--- config.mk ---
export PLATFORM = asap7
export DESIGN_NAME = router_1xn
export DESIGN_NICKNAME = d
export VERILOG_FILES = /design/src/rtl/router_1xn.sv
export SDC_FILE = /design/constraint.sdc
export NUM_CORES = 1
export LEC_CHECK = 0
export BUFFER_PORTS_ARGS = -buffer_cell BUFx2_ASAP7_75t_R
export CORE_UTILIZATION = 30
export CORNER = BC
export CTS_CLUSTER_DIAMETER = 10
export DETAILED_ROUTE_END_ITERATION = 6
export PLACE_DENSITY = 0.47
export RECOVER_POWER = 25
export SLEW_MARGIN = 15
export SYNTH_ARGS = -nofsm -noshare
export SYNTH_HDL_FRONTEND = slang
export SYNTH_HIERARCHICAL = 1
export SYNTH_MINIMUM_KEEP_SIZE = 0
export SYNTH_SLANG_ARGS = --single-unit
--- constraint.sdc ---
# times in ps, capacitances in fF
create_clock -name clock -period 450 [get_ports clock]
set_input_delay 90 -clock clock [delete_from_list [all_inputs] [get_ports clock]]
set_output_delay 90 -clock clock [all_outputs]
set_load 10 [all_outputs]
--- src/rtl/router_1xn.sv ---
// router_1xn: byte-serial packet input steered to one of N channel FIFOs by the header dest field.
// Latency: a written word raises vld_out on the next edge; data_out follows read_enb by one cycle.
// Backpressure: busy holds the source while the target FIFO is full or draining, and during the check cycle.

module router_1xn_fifo #(
    parameter int WIDTH = 8,
    parameter int DEPTH = 16
) (
    input  logic             clock,
    input  logic             reset,
    input  logic             wr_en,
    input  logic [WIDTH-1:0] wr_dat,
    input  logic             rd_en,
    input  logic             flush,
    output logic [WIDTH-1:0] rd_dat,
    output logic             full,
    output logic             empty
);
    localparam int PTR_W = (DEPTH > 1) ? $clog2(DEPTH) : 1;
    localparam int CNT_W = $clog2(DEPTH + 1);

    logic [WIDTH-1:0] mem [DEPTH];
    logic [PTR_W-1:0] wr_ptr;
    logic [PTR_W-1:0] rd_ptr;
    logic [CNT_W-1:0] occ;
    logic             do_wr;
    logic             do_rd;

    // full/empty come from the registered occupancy, so a pop on a full FIFO
    // does not open a slot for a write in the same cycle. Flush beats both.
    assign full  = (occ == CNT_W'(DEPTH));
    assign empty = (occ == '0);
    assign do_wr = wr_en & ~full & ~flush;
    assign do_rd = rd_en & ~empty & ~flush;

    // Storage array; no reset needed because occupancy gates every read.
    always_ff @(posedge clock) begin
        if (do_wr) begin
            mem[wr_ptr] <= wr_dat;
        end
    end

    // Pointers, occupancy and the registered read data.
    always_ff @(posedge clock or posedge reset) begin
        if (reset) begin
            wr_ptr <= '0;
            rd_ptr <= '0;
            occ    <= '0;
            rd_dat <= '0;
        end else if (flush) begin
            wr_ptr <= '0;
            rd_ptr <= '0;
            occ    <= '0;
        end else begin
            if (do_wr) begin
                wr_ptr <= (wr_ptr == PTR_W'(DEPTH - 1)) ? '0 : wr_ptr + PTR_W'(1);
            end
            if (do_rd) begin
                rd_ptr <= (rd_ptr == PTR_W'(DEPTH - 1)) ? '0 : rd_ptr + PTR_W'(1);
                rd_dat <= mem[rd_ptr];
            end
            if (do_wr && !do_rd) begin
                occ <= occ + CNT_W'(1);
            end else if (do_rd && !do_wr) begin
                occ <= occ - CNT_W'(1);
            end
        end
    end
endmodule

// router_1xn: header-decoded 1-to-N packet router with parity/length check and per-channel read timeout.
// Latency: header lands in the channel FIFO on its acceptance edge; err/drop appear the cycle after the last word.
// Backpressure: busy=1 while the target FIFO is full, while waiting for it to drain, and in the check cycle.

module router_1xn #(
    parameter int WIDTH   = 8,
    parameter int N       = 3,
    parameter int DEPTH   = 16,
    parameter int TIMEOUT = 30
) (
    input  logic                 clock,
    input  logic                 reset,
    input  logic                 pkt_valid,
    input  logic [WIDTH-1:0]     data_in,
    input  logic [N-1:0]         read_enb,
    output logic                 busy,
    output logic [N-1:0]         vld_out,
    output logic [N*WIDTH-1:0]   data_out,
    output logic                 err,
    output logic                 drop
);
    localparam int ADDR_W = ($clog2(N) < 1) ? 1 : $clog2(N);
    localparam int LEN_W  = WIDTH - ADDR_W;
    localparam int TMO_W  = $clog2(TIMEOUT + 1);

    typedef enum logic [2:0] {
        IDLE,
        WAIT_EMPTY,
        LOAD,
        CHECK,
        DROP_PKT
    } state_t;

    state_t            state;
    state_t            state_nxt;

    logic [ADDR_W-1:0] hdr_dest;
    logic [LEN_W-1:0]  hdr_len;
    logic              dest_ok;

    logic [ADDR_W-1:0] dest_q;
    logic [LEN_W-1:0]  len_q;
    logic [LEN_W-1:0]  pcnt_q;
    logic [WIDTH-1:0]  hdr_q;
    logic [WIDTH-1:0]  par_q;
    logic [WIDTH-1:0]  rx_par_q;
    logic              drop_q;

    logic              accept;
    logic              abort;
    logic              drop_set;
    logic [N-1:0]      wr_en;
    logic [WIDTH-1:0]  wr_dat;
    logic [N-1:0]      full;
    logic [N-1:0]      empty;
    logic [N-1:0]      flush;

    assign hdr_dest = data_in[ADDR_W-1:0];
    assign hdr_len  = data_in[WIDTH-1:ADDR_W];
    assign dest_ok  = (hdr_dest <= ADDR_W'(N - 1));
    assign vld_out  = ~empty;
    assign drop     = drop_q;

    // A timeout flush on the channel being filled kills the rest of that packet.
    assign abort = ((state == LOAD) || (state == WAIT_EMPTY)) && flush[dest_q];

    genvar i;
    generate
        for (i = 0; i < N; i++) begin : g_chan
            logic [TMO_W-1:0] tmo_q;

            // Flush fires on the edge after the idle count reaches TIMEOUT-1 with nobody reading.
            assign flush[i] = ~empty[i] & ~read_enb[i] & (tmo_q == TMO_W'(TIMEOUT - 1));

            // Idle-reader counter: runs while data waits unread, clears on read, empty or flush.
            always_ff @(posedge clock or posedge reset) begin
                if (reset) begin
                    tmo_q <= '0;
                end else if (flush[i] || empty[i] || read_enb[i]) begin
                    tmo_q <= '0;
                end else begin
                    tmo_q <= tmo_q + TMO_W'(1);
                end
            end

            router_1xn_fifo #(
                .WIDTH (WIDTH),
                .DEPTH (DEPTH)
            ) u_fifo (
                .clock  (clock),
                .reset  (reset),
                .wr_en  (wr_en[i]),
                .wr_dat (wr_dat),
                .rd_en  (read_enb[i]),
                .flush  (flush[i]),
                .rd_dat (data_out[i*WIDTH +: WIDTH]),
                .full   (full[i]),
                .empty  (empty[i])
            );
        end
    endgenerate

    // FSM state register.
    always_ff @(posedge clock or posedge reset) begin
        if (reset) begin
            state <= IDLE;
        end else begin
            state <= state_nxt;
        end
    end

    // Next state, word acceptance, FIFO write steering, busy and err.
    always_comb begin
        state_nxt = state;
        busy      = 1'b0;
        err       = 1'b0;
        accept    = 1'b0;
        drop_set  = 1'b0;
        wr_en     = '0;
        wr_dat    = data_in;
        case (state)
            IDLE: begin
                if (pkt_valid) begin
                    accept = 1'b1;
                    if (!dest_ok) begin
                        state_nxt = DROP_PKT;
                    end else if (!empty[hdr_dest]) begin
                        // Previous packet still queued: hold this header until the channel drains.
                        state_nxt = WAIT_EMPTY;
                    end else begin
                        wr_en[hdr_dest] = 1'b1;
                        state_nxt       = LOAD;
                    end
                end
            end
            WAIT_EMPTY: begin
                busy = 1'b1;
                if (abort) begin
                    state_nxt = DROP_PKT;
                end else if (empty[dest_q]) begin
                    wr_en[dest_q] = 1'b1;
                    wr_dat        = hdr_q;
                    state_nxt     = LOAD;
                end
            end
            LOAD: begin
                busy = full[dest_q];
                if (!full[dest_q]) begin
                    accept        = 1'b1;
                    wr_en[dest_q] = 1'b1;
                    if (!pkt_valid) begin
                        state_nxt = CHECK;
                    end
                end
                if (abort) begin
                    // If the parity word is arriving right now the packet ends here;
                    // otherwise keep swallowing words until it does.
                    if (accept && !pkt_valid) begin
                        drop_set  = 1'b1;
                        state_nxt = IDLE;
                    end else begin
                        state_nxt = DROP_PKT;
                    end
                end
            end
            CHECK: begin
                busy      = 1'b1;
                err       = (rx_par_q != par_q) || (pcnt_q != len_q);
                state_nxt = IDLE;
            end
            DROP_PKT: begin
                accept = 1'b1;
                if (!pkt_valid) begin
                    drop_set  = 1'b1;
                    state_nxt = IDLE;
                end
            end
            default: begin
                state_nxt = IDLE;
            end
        endcase
    end

    // Packet context: header fields, running parity, payload count, received parity, drop pulse.
    always_ff @(posedge clock or posedge reset) begin
        if (reset) begin
            dest_q   <= '0;
            len_q    <= '0;
            pcnt_q   <= '0;
            hdr_q    <= '0;
            par_q    <= '0;
            rx_par_q <= '0;
            drop_q   <= 1'b0;
        end else begin
            drop_q <= drop_set;
            if (state == IDLE && pkt_valid && dest_ok) begin
                dest_q <= hdr_dest;
                len_q  <= hdr_len;
                hdr_q  <= data_in;
                par_q  <= data_in;
                pcnt_q <= '0;
            end
            if (state == LOAD && accept) begin
                if (pkt_valid) begin
                    par_q  <= par_q ^ data_in;
                    pcnt_q <= pcnt_q + LEN_W'(1);
                end else begin
                    rx_par_q <= data_in;
                end
            end
        end
    end
endmodule

==> summary.md, run 1 <==
| Metric | Value |
|---|---|
| Grt total ovfl | `0` |
| WL M2 | `between 3000 and 4000 um` |
| Sequential share of power | `between 30 and 40%` |
| Worst setup path startpoint | `g_chan[0].u_fifo/occ[0]` |
| Routability Congestion | `0.544` |
| Critical Path Fanout Max | `8` |
| Crit path buffers/inverters | `3` |
| Slowest cell on the critical path | `DFFASRHQNx1` |
| Yosys warning count | `35` |
| Num CTS Buffers | `35` |
| Cells resized by post-CTS repair | `0` |
| P_leak | `roughly 230 nW` |
| Worst Tran Pin Value | `266 ps` |
| Num Clock Sinks | `approximately 500` |
| RSZ-0062 raised after global routing | `false` |
| Io pins | `between 40 and 50` |
| Post-DR wirelength/cell | `roughly 2.6 um` |
| DRC | `0` |
| CP endpoint kind | `flop` |
| First-pass DRT Iterations | `4` |
| Hold Fails Final Rpt | `0` |
| Mapped Area | `371 sq um` |
| CORE AREA | `about 1200 sq um` |
| Non-Filler Instances | `3,156` |
| Sw Pwr | `between 0.002 and 0.003 W` |
| Util after Layout | `31.8%` |
| Die Height | `about 37 um` |
| FMAX | `around 2400 MHz` |
| All-Layer GR Usage | `between 6 and 7%` |
| Min-delay src | `g_chan[1].u_fifo/mem[11][4]` |
| Yosys reg bits | `between 400 and 500` |
| Type of the worst setup path | `flop to flop` |
| Yosys top cell area share | `between 30% and 40%` |
| Ant diodes | `0` |
| Iter 0 DRT Violations | `461` |
| FP Rows | `around 130` |
| DPL Wire Length | `5320 um` |
| Die Footprint | `between 1000 and 1500 sq um` |
| Layout fillers | `5,586` |
| Main synth FF type | `DFFHQNx1` |
| Gate Count Post-Synth | `between 2,000 and 3,000` |
| FFs w/ async S/R, synth | `between 20% and 30%` |
| Pint | `0.00508 W` |
| M3 routed WL | `a little under 4000 um` |
| Post-CTS Hold Buffers | `0` |
| Worst-path clk slew | `around 12 ps` |
| Max_cap viols | `0` |
| Final Routed Wirelength | `8100 um` |
| DR WL M4 | `approximately 420 um` |
| Nets@finish | `2,826` |
| Share of cells above drive strength 1 | `between 20% and 30%` |
| HP Class | `flop to flop` |
| Largest net degree at the start of global routing | `117` |
| Post-CTS Setup Bufs | `0` |
| Cells after DPL | `3,094` |
| Period utilization | `~92%` |
| Htree depth | `2` |
| Result of the run | `finished, final reports clean` |
| Worst-Skew Late Latency | `~72 ps` |
| DRT antenna net count | `0` |
| CTS tree | `done` |
| Pwr Density | `a little over 20,000 nW/um^2` |
| Reg2reg start | `g_chan[0].u_fifo/occ[0]` |
| Slew HR | `between 10% and 20%` |
| Final Total Pwr | `between 0.008 and 0.009 W` |
| Worst-path cell chain | `AND4x1 -> AND2x2 -> AND2x4 -> AO21x2 -> AOI211x1 -> AO21x1 -> AO33x2 -> INVx1 -> AOI211x1 -> AND2x2 -> MAJx2 -> INVx1 -> FAx1 -> INVx1 -> NAND2x1 -> AO33x2 -> AO21x1` |
| Post-layout min period | `around 420 ps` |
| Clock power frac | `18.5%` |
| Largest cells by area after synthesis | `DFFHQNx1 30%, DFFASRHQNx1 11%, NAND2x1 8.2%` |
| DR vias/cell | `7.54` |
| Worst-case clock buffer depth | `3` |
| Worst Skew | `~6.7 ps` |
| Max Slew Vio Count | `0` |
| CP arrival | `about 480 ps` |
| Root Buffer | `BUFx8` |
| CP dominant cell by count | `INVx1` |
| Switching portion of total power | `about 37%` |
| WP data required | `about 510 ps` |
| FF+latch area | `between 150 and 200 sq um` |
| Average cell area after synthesis | `approximately 0.13 sq um` |
| Critical path's largest stage delay | `roughly 64 ps` |
| Synth-to-layout area growth | `4.59%` |
| Sequential area share after synthesis | `roughly 42%` |
| Distinct cell type count after synthesis | `44` |
| Final Hold Slack | `34.6 ps` |
| Most common cell in the netlist | `DFFHQNx1` |
| First-pass GRT wire length | `between 10,000 and 15,000 um` |
| Vias in the first global route | `21,424` |
| CP delay by family, top | `compound AO/OA/AOI/OAI gates` |
| Multi-input gate area | `around 180 sq um` |
| Peak VDD IR | `~0.005 V` |
| Initial Util | `between 30% and 40%` |
| Die Wd | `37.2 um` |
| Combinational Power Share | `between 40% and 50%` |
| Commonest cells in the netlist | `384 x DFFHQNx1, 350 x NAND2x1, 336 x AO21x1, 275 x NOR2x1, 273 x INVx1` |
| Setup TNS | `0 ps` |
| Via count | `approximately 24,000` |
| Final setup vio count | `0` |
| IO Port Bufs | `43` |
| Crit start category | `flop` |
| Synth area leader | `DFFHQNx1` |
## kinds of logic after synthesis
logic type | count (synthesis) | share of synthesized area [%]
fa+ha+maj | 6 | 0.271
xor+xnor | 31 | 1.37
buf+inv | 509 | 8.52
compound gates | 850 | 24.9
flops | 496 | 41.6
other cells | 4 | 0.0471
simple gates | 919 | 23.3
## state kept, by name, indices dropped and copies added (netlist names)
| name | cells |
|---|---|
| len_q | 6 |
| par_q | 8 |
| hdr_q | 1 |
| g_chan.u_fifo/occ | 15 |
| state | 3 |
| g_chan.u_fifo/rd_dat | 24 |
| dest_q | 1 |
| drop | 1 |
| g_chan.u_fifo/wr_ptr | 12 |
| rx_par_q | 8 |
| g_chan.u_fifo/rd_ptr | 12 |
| pcnt_q | 6 |
| g_chan.u_fifo/mem | 384 |
| g_chan.tmo_q | 15 |
## power groups by stage
| stage | Clock, W | Combinational, W | Sequential [W] |
|---|---|---|---|
| after floorplan | 0 | 0.00317 | 0.00306 |
| after global routing | 0.00156 | 0.00351 | 0.00325 |
| after detailed placement | 0 | 0.00334 | 0.00327 |
| after global placement | 0 | 0.00334 | 0.00327 |
| final | 0.00148 | 0.00335 | 0.00321 |
| after CTS | 0.00151 | 0.00336 | 0.00321 |
## final cells by class
class | count | area share [%]
multi-input combinational | 1806 | 47.6
sequential | 496 | 39.8
clock buffer | 47 | 3.20
inverter | 273 | 3.08
tap | 323 | 2.43
timing repair buffer | 85 | 1.92
tie | 112 | 1.26
clock inverter | 14 | 0.740
## metrics by stage
stage | worst slack, ps | cell area [sq um]
3_5_place_dp | 42.3 | 373
2_1_floorplan | 12.2 | 376
4_1_cts | 39.2 | 388
6_report | 34.1 | 388
5_1_grt | 21.7 | 388
3_3_place_gp | 43.1 | 373
## worst paths after layout
check	end	slack, ps	depth (start not counted)
max	g_chan[1].u_fifo/occ[3]	34	17
min	g_chan[1].u_fifo/mem[11][4]	35	1
max reg2reg	g_chan[1].u_fifo/occ[3]	34	17
min reg2reg	g_chan[1].u_fifo/mem[11][4]	35	1
max in group asynchronous	par_q[5]	277	3
min in group asynchronous	g_chan[2].u_fifo/occ[4]	62	2
## cells in the final DEF (no fill, tap or decap), types with 8 or more instances in the layout
cell type    instances
AND4x1              27
OAI21x1            170
AND5x2              20
OR4x1               12
AND2x2              80
XOR2x2              16
NAND2x1            350
OA211x2            196
DFFASRHQNx1        112
TIEHIx1            112
INVx1              273
BUFx16f             31
NOR2x1             275
XNOR2x1              8
BUFx2               49
OA31x2              26
BUFx6f               8
DFFHQNx1           384
OR3x1               84
BUFx3               30
OR2x2                8
AO21x1             336
AND3x1              35
AND5x1               8
OA21x2              83
## routing by layer
layer / vias to the layer above / track usage [%] / share of wire (%)
M1: 9262 / - / -
M2: 13619 / 17.9 / 45
M3: 814 / 13.7 / 48
M4: 87 / 1.04 / 5.1
M5: 0 / 0.902 / 1.4
M6: 0 / 0 / 0
M7: - / 0 / 0
No activity file was read; power rests on OpenSTA's default activity.
==> run 2: changes to the inputs <==
Settings changed: CORE_UTILIZATION 30 to 60, PLACE_DENSITY 0.47 to 0.78.
==> run 2 against run 1 <==
  * Cell count shrank 5.0%
  * Fmax shrank 1.8%
  * Utilization grew 31 points
  * Global-route usage grew 4.4 points
  * Non-clock buffer count shrank 11
  * Critical path depth is the same
==> summary.md, run 2 (synthesis results as in run 1) <==
| Metric | Value |
|---|---|
| Ant diodes | `0` |
| Most frequent cells in the layout | `384 x DFFHQNx1, 350 x NAND2x1, 336 x AO21x1` |
| Hold Fails Final Rpt | `0` |
| Critical path's largest stage delay | `between 60 and 70 ps` |
| DRT antenna net count | `0` |
| Pwr Density | `about 20,000 nW/um^2` |
| Final Routed Wirelength | `approximately 7000 um` |
| Initial Util | `60.8%` |
| First-pass GRT wire length | `11,000 um` |
| Root Buffer | `BUFx8` |
| Worst Skew | `roughly 11 ps` |
| Grt total ovfl | `0` |
| FMAX | `2360 MHz` |
| Reg with most FFs | `g_chan.u_fifo/mem` |
| Htree depth | `1` |
| Type of the worst setup path | `flop to flop` |
| Final setup vio count | `0` |
| Non-Filler Instances | `about 3,000` |
| Io pins | `44` |
| CP endpoint kind | `flop` |
| Post-DR wirelength/cell | `roughly 2.3 um` |
| CP delay by family, top | `compound AO/OA/AOI/OAI gates` |
| WP data required | `520 ps` |
| Critical Path Fanout Max | `8` |
| FP Rows | `91` |
| Post-layout min period | `between 400 and 500 ps` |
| Place WS | `roughly 40 ps` |
| Slew HR | `between 30% and 40%` |
| Worst-case clock buffer depth | `3` |
| Setup TNS | `0 ps` |
| DR vias/cell | `8.03` |
| Crit path buffers/inverters | `3` |
| Worst Tran Pin Value | `around 210 ps` |
| Largest regs | `g_chan.u_fifo/mem: 384 flops, g_chan.u_fifo/rd_dat: 24 flops` |
| Slowest cell on the critical path | `DFFASRHQNx1` |
| Routability Congestion | `roughly 0.6` |
| Max Slew Vio Count | `0` |
| Share of cells above drive strength 1 | `about a fifth` |
| Crit start category | `flop` |
| Die Wd | `between 20 and 30 um` |
| Vias in the first global route | `21,691` |
| Max_cap viols | `0` |
| Period utilization | `94.1%` |
| Num CTS Buffers | `29` |
| Num Clock Sinks | `496` |
| Nets@finish | `between 2,000 and 3,000` |
| Util after Layout | `roughly 62%` |
| CORE AREA | `a little over 600 sq um` |
| DPL Wire Length | `approximately 4500 um` |
| RSZ-0062 raised after global routing | `false` |
| Worst-Skew Late Latency | `roughly 79 ps` |
| Synth-to-layout area growth | `2.45%` |
| IO Port Bufs | `43` |
| Worst-path cell chain | `AND4x1 -> AND2x2 -> AND2x4 -> AO21x2 -> AOI211x1 -> AO21x1 -> AO33x2 -> INVx1 -> AOI211x1 -> AND2x2 -> MAJx2 -> INVx1 -> FAx1 -> INVx1 -> NAND2x1 -> AO33x2 -> AO21x1` |
| Die Footprint | `between 700 and 800 sq um` |
| HP Class | `primary input to flop` |
| P_leak | `about 230 nW` |
| Largest register FFs | `approximately 380` |
| CTS tree | `done` |
| Final Hold Slack | `about 27 ps` |
| All-Layer GR Usage | `11.3%` |
| CP dominant cell by count | `INVx1` |
| Post-CTS Setup Bufs | `0` |
| DRC | `0` |
| First-pass DRT Iterations | `4` |
| Cells after DPL | `2,943` |
| Peak VDD IR | `slightly below 0.007 V` |
| Iter 0 DRT Violations | `~710` |
| Die Height | `between 20 and 30 um` |
| Most common cell after layout, fill and taps aside | `DFFHQNx1` |
| Via count | `24,080` |
| Largest net degree at the start of global routing | `between 100 and 150` |
| Post-CTS Hold Buffers | `0` |
| PnR worst setup slack | `around 27 ps` |
| Worst-path clk slew | `18 ps` |
| Result of the run | `finished, final reports clean` |
| CP arrival | `about 500 ps` |
| Cells resized by post-CTS repair | `0` |
-- run 2: cell count changes in the layout (fill, tap and decap cells not counted), sizes merged --
| cell | delta |
|---|---|
| BUF | -18 |
| CKINVDC | -2 |
| INV | +2 |
-- run 2: worst register-to-register path: cells and delay by family (launching register included) --
kind / cells / stage delay [ps]
and+or+nand+nor: 5 / 117
buffers and inverters: 3 / 41
DFF: 1 / 65
AOI/OAI and AO/OA: 7 / 147
adders and majority gates: 2 / 47
-- run 2: cell type report --
cell class | count | area [sq um]
clock buffer | 40 | 9.91
clock inverter | 14 | 2.46
fill | 3103 | 230
inverter | 273 | 11.9
multi-input combinational | 1806 | 185
sequential | 496 | 154
tap | 182 | 5.31
tie | 112 | 4.90
timing repair buffer | 74 | 6.58
-- run 2: power breakdown --
part | leakage [nW] | switching [W] | internal (W) | total, W
registers | 63.3 | 0.000643 | 0.00260 | 0.00324
logic | 152 | 0.00161 | 0.00167 | 0.00328
clock network | 11.1 | 0.000640 | 0.000644 | 0.00128
-- run 2: stage by stage --
stage / instance area (sq um) / total power, W
5_1_grt: 380 / 0.00803
6_report: 380 / 0.00781
3_3_place_gp: 368 / 0.00651
3_5_place_dp: 368 / 0.00656
4_1_cts: 381 / 0.00781
2_1_floorplan: 376 / 0.00622
-- run 2: layer usage --
layer / track usage (%) / routed length [um] / share of wire [%]
M7: 0 / 0 / 0
M3: 24.6 / 3600 / 52
M5: 1.25 / 88 / 1.3
M6: 0 / 3 / 0.043
M2: 27.3 / 2620 / 38
M4: 1.37 / 647 / 9.3
-- run 2: path summary, 6_finish.rpt --
check	start	to	slack, ps	cells past startpoint
max	g_chan[0].u_fifo/occ[0]	g_chan[1].u_fifo/occ[3]	27	17
min	data_in[4]	par_q[4]	27	3
max reg2reg	g_chan[0].u_fifo/occ[0]	g_chan[1].u_fifo/occ[3]	27	17
min reg2reg	g_chan[0].u_fifo/mem[11][4]	g_chan[0].u_fifo/mem[11][4]	35	1
max in group asynchronous	reset	g_chan[1].tmo_q[3]	288	3
min in group asynchronous	reset	g_chan[2].u_fifo/occ[1]	54	2
==> run 3: changes to the inputs <==
Settings changed: ABC_AREA from default to 1.
==> run 3 against run 2 <==
  * Worst hold slack improved by 2.8 ps
  * Cell area fell by 0.49%
  * Clock skew is 0.32 ps lower
  * Combinational power up 8.5%
  * Sequential share of layout area up 0.20 points
  * Power decreased by 1.6%
  * Flip-flop and latch count did not move
  * Fmax decreased by 1.6%
==> summary.md, run 3 <==
| Metric | Value |
|---|---|
| Result of the run | `finished, final reports clean` |
| Worst-path clk slew | `15 ps` |
| Top routing layer used | `M5` |
| Hold path depth | `2` |
| Die Wd | `about 27 um` |
| Fin area | `between 300 and 400 sq um` |
| Initial Util | `roughly three fifths` |
| DR WL M4 | `between 600 and 700 um` |
| Peak VDD IR | `approximately 0.0065 V` |
| Most common cell in the netlist | `OA21x2` |
| Io pins | `44` |
| Post-CTS Hold Buffers | `0` |
| Pwr Density | `20,300 nW/um^2` |
| Yosys reg bits | `~500` |
| Final Routed Wirelength | `6930 um` |
| Max Slew Vio Count | `0` |
| Num CTS Buffers | `26` |
| Via count | `between 20,000 and 25,000` |
| Hold Fails Final Rpt | `0` |
| Post-DR wirelength/cell | `approximately 2.4 um` |
| Post-CTS Setup Bufs | `0` |
| FF-to-FF path depth | `19` |
| Yosys top cell area share | `between 30 and 40%` |
| Reg with most FFs | `g_chan.u_fifo/mem` |
| Commonest cells in the netlist | `461 x OA21x2, 454 x NAND2x1, 384 x DFFHQNx1, 342 x AO21x1, 128 x INVx1` |
| Final Total Pwr | `just under 0.008 W` |
| Largest regs | `g_chan.u_fifo/mem: 384 flops, g_chan.u_fifo/rd_dat: 24 flops` |
| CP arrival | `around 490 ps` |
| Grt total ovfl | `0` |
| Non-Filler Instances | `around 2,900` |
| Average cell area after synthesis | `0.137 sq um` |
| Min-delay src | `data_in[5]` |
| Crit start category | `flop` |
| Sw Pwr | `0.00290 W` |
| CTS tree | `done` |
| P_leak | `approximately 230 nW` |
| All-Layer GR Usage | `between 10% and 20%` |
| Cells after DPL | `between 2,000 and 3,000` |
| Worst-Skew Late Latency | `approximately 78 ps` |
| Htree depth | `1` |
| Routability Congestion | `about 0.59` |
| Type of the worst setup path | `flop to flop` |
| Final Hold Slack | `between 20 and 30 ps` |
| Critical Path Fanout Max | `10` |
| Synth-to-layout area growth | `3.61%` |
| Sequential area share after synthesis | `a little over two fifths` |
| Post-placement cell area | `366 sq um` |
| First-pass GRT wire length | `approximately 11,000 um` |
| R2R setup slack | `just under 20 ps` |
| Reg2reg end | `g_chan[1].u_fifo/occ[2]` |
| Clock power frac | `around 18%` |
| Synth area leader | `DFFHQNx1` |
| Setup TNS | `0 ps` |
| Iter 0 DRT Violations | `480` |
| DRC | `0` |
| WL M2 | `roughly 2700 um` |
| CP endpoint kind | `flop` |
| First-pass DRT Iterations | `4` |
| Worst Skew | `about 11 ps` |
| FFs w/ async S/R, synth | `between 20% and 30%` |
| Yosys warning count | `35` |
| WP data required | `between 500 and 600 ps` |
| Gate Count Post-Synth | `~2,700` |
| Max_cap viols | `0` |
| Switching portion of total power | `approximately 38%` |
| Mapped Area | `between 300 and 400 sq um` |
| Period utilization | `a little over nine tenths` |
| Slowest cell on the critical path | `DFFASRHQNx1` |
| FP Rows | `91` |
| Root Buffer | `BUFx8` |
| Sequential share of power | `approximately 36%` |
| DRT antenna net count | `0` |
| Final setup vio count | `0` |
| Worst-path cell chain | `NAND2x2 -> INVx1 -> NAND2x2 -> NOR2x1 -> NOR2x2 -> INVx1 -> NOR3x2 -> AOI21x1 -> OAI21x1 -> NOR2x2 -> AO21x1 -> AND2x4 -> INVx3 -> AOI21x1 -> NAND2x2 -> MAJx2 -> FAx1 -> INVx1 -> AO22x1` |
| Critical path's largest stage delay | `58 ps` |
| Cells resized by post-CTS repair | `0` |
| HP Class | `primary input to flop` |
| IO Port Bufs | `43` |
| M3 routed WL | `~3500 um` |
| FMAX | `between 2000 and 2500 MHz` |
| Most frequent cells in the layout | `461 x OA21x2, 456 x NAND2x1, 384 x DFFHQNx1` |
| Die Height | `around 27 um` |
| Nets@finish | `approximately 2,700` |
| Num Clock Sinks | `between 400 and 500` |
| RSZ-0062 raised after global routing | `false` |
| Slew HR | `between 30% and 40%` |
| Share of cells above drive strength 1 | `30.9%` |
| Distinct cell type count after synthesis | `between 50 and 60` |
| Largest net degree at the start of global routing | `between 60 and 70` |
| Most common cell after layout, fill and taps aside | `OA21x2` |
| Ant diodes | `0` |
| DR vias/cell | `about 8` |
| Pint | `around 0.0048 W` |
| CORE AREA | `605 sq um` |
| Hold Path End | `rx_par_q[5]` |
| Largest register FFs | `384` |
| Post-layout min period | `between 400 and 500 ps` |
| Reg2reg start | `g_chan[2].u_fifo/occ[0]` |
| Die Footprint | `712 sq um` |
| Worst-case clock buffer depth | `3` |
| Combinational Power Share | `between 40% and 50%` |
| Largest cells by area after synthesis | `DFFHQNx1 31%, OA21x2 13%, DFFASRHQNx1 12%` |
| Main synth FF type | `DFFHQNx1` |
| DPL Wire Length | `around 4500 um` |
| Vias in the first global route | `21,004` |
| Worst Tran Pin Value | `216 ps` |
run 3: power by group through the flow:
stage          clock [W]  sequential [W]  combinational (W)
6_report         0.00135         0.00278            0.00356
5_1_grt          0.00140         0.00280            0.00369
4_1_cts          0.00136         0.00278            0.00356
3_5_place_dp           0         0.00284            0.00354
3_3_place_gp           0         0.00283            0.00351
2_1_floorplan          0         0.00277            0.00324
run 3: area by class of cell:
class                   instances  area [sq um]
repair buffers                 71          5.85
well taps                     182          5.31
clock buffers                  38          11.4
clock inverters                10          1.11
multi-input cells            1863           189
fillers                      2950           227
inverters                     141          6.50
tie cells                     112          4.90
flip-flops and latches        496           154
run 3: per-stage QoR:
step	setup WS [ps]	util, %
2_1_floorplan	34.8	-
3_3_place_gp	40.0	60.6
6_report	19.6	62.6
5_1_grt	7.37	62.6
3_5_place_dp	37.0	60.6
4_1_cts	26.4	62.6
run 3: worst max path at each step:
stage	start	endpoint	slack (ps)	cells past startpoint
final	g_chan[2].u_fifo/occ[0]	g_chan[1].u_fifo/occ[2]	20	19
after global routing	g_chan[2].u_fifo/occ[0]	g_chan[1].u_fifo/occ[2]	7	19
after CTS	g_chan[0].u_fifo/occ[0]	g_chan[1].u_fifo/occ[2]	26	19
after detailed placement	g_chan[2].u_fifo/occ[0]	g_chan[1].u_fifo/occ[2]	37	19
after global placement	g_chan[0].u_fifo/occ[0]	g_chan[1].u_fifo/occ[2]	40	19
after floorplan	g_chan[0].u_fifo/occ[0]	g_chan[1].u_fifo/occ[2]	35	20
run 3: cells by family after synthesis:
group	share of synthesized area (%)
buf+inv	5.86
fa+ha+maj	0.279
flops	42.3
other cells	0.0479
simple gates	20.7
xor+xnor	1.79
compound gates	29.1
run 3: per-layer routing:
layer / up-vias / global-route usage (%)
M7: - / 0
M6: 0 / 0
M5: 0 / 1.17
M4: 80 / 1.66
M3: 1298 / 24.4
M2: 13150 / 29.1
M1: 8858 / -
run 3: worst max-delay path: cells and delay by family (launching register included):
kind / cells / cell delay (ps)
AO/OA/AOI/OAI: 5 / 105
flip-flops: 1 / 58
buffers and inverters: 4 / 43
AND/OR/NAND/NOR: 8 / 129
adder cells (fa/ha/maj): 2 / 72
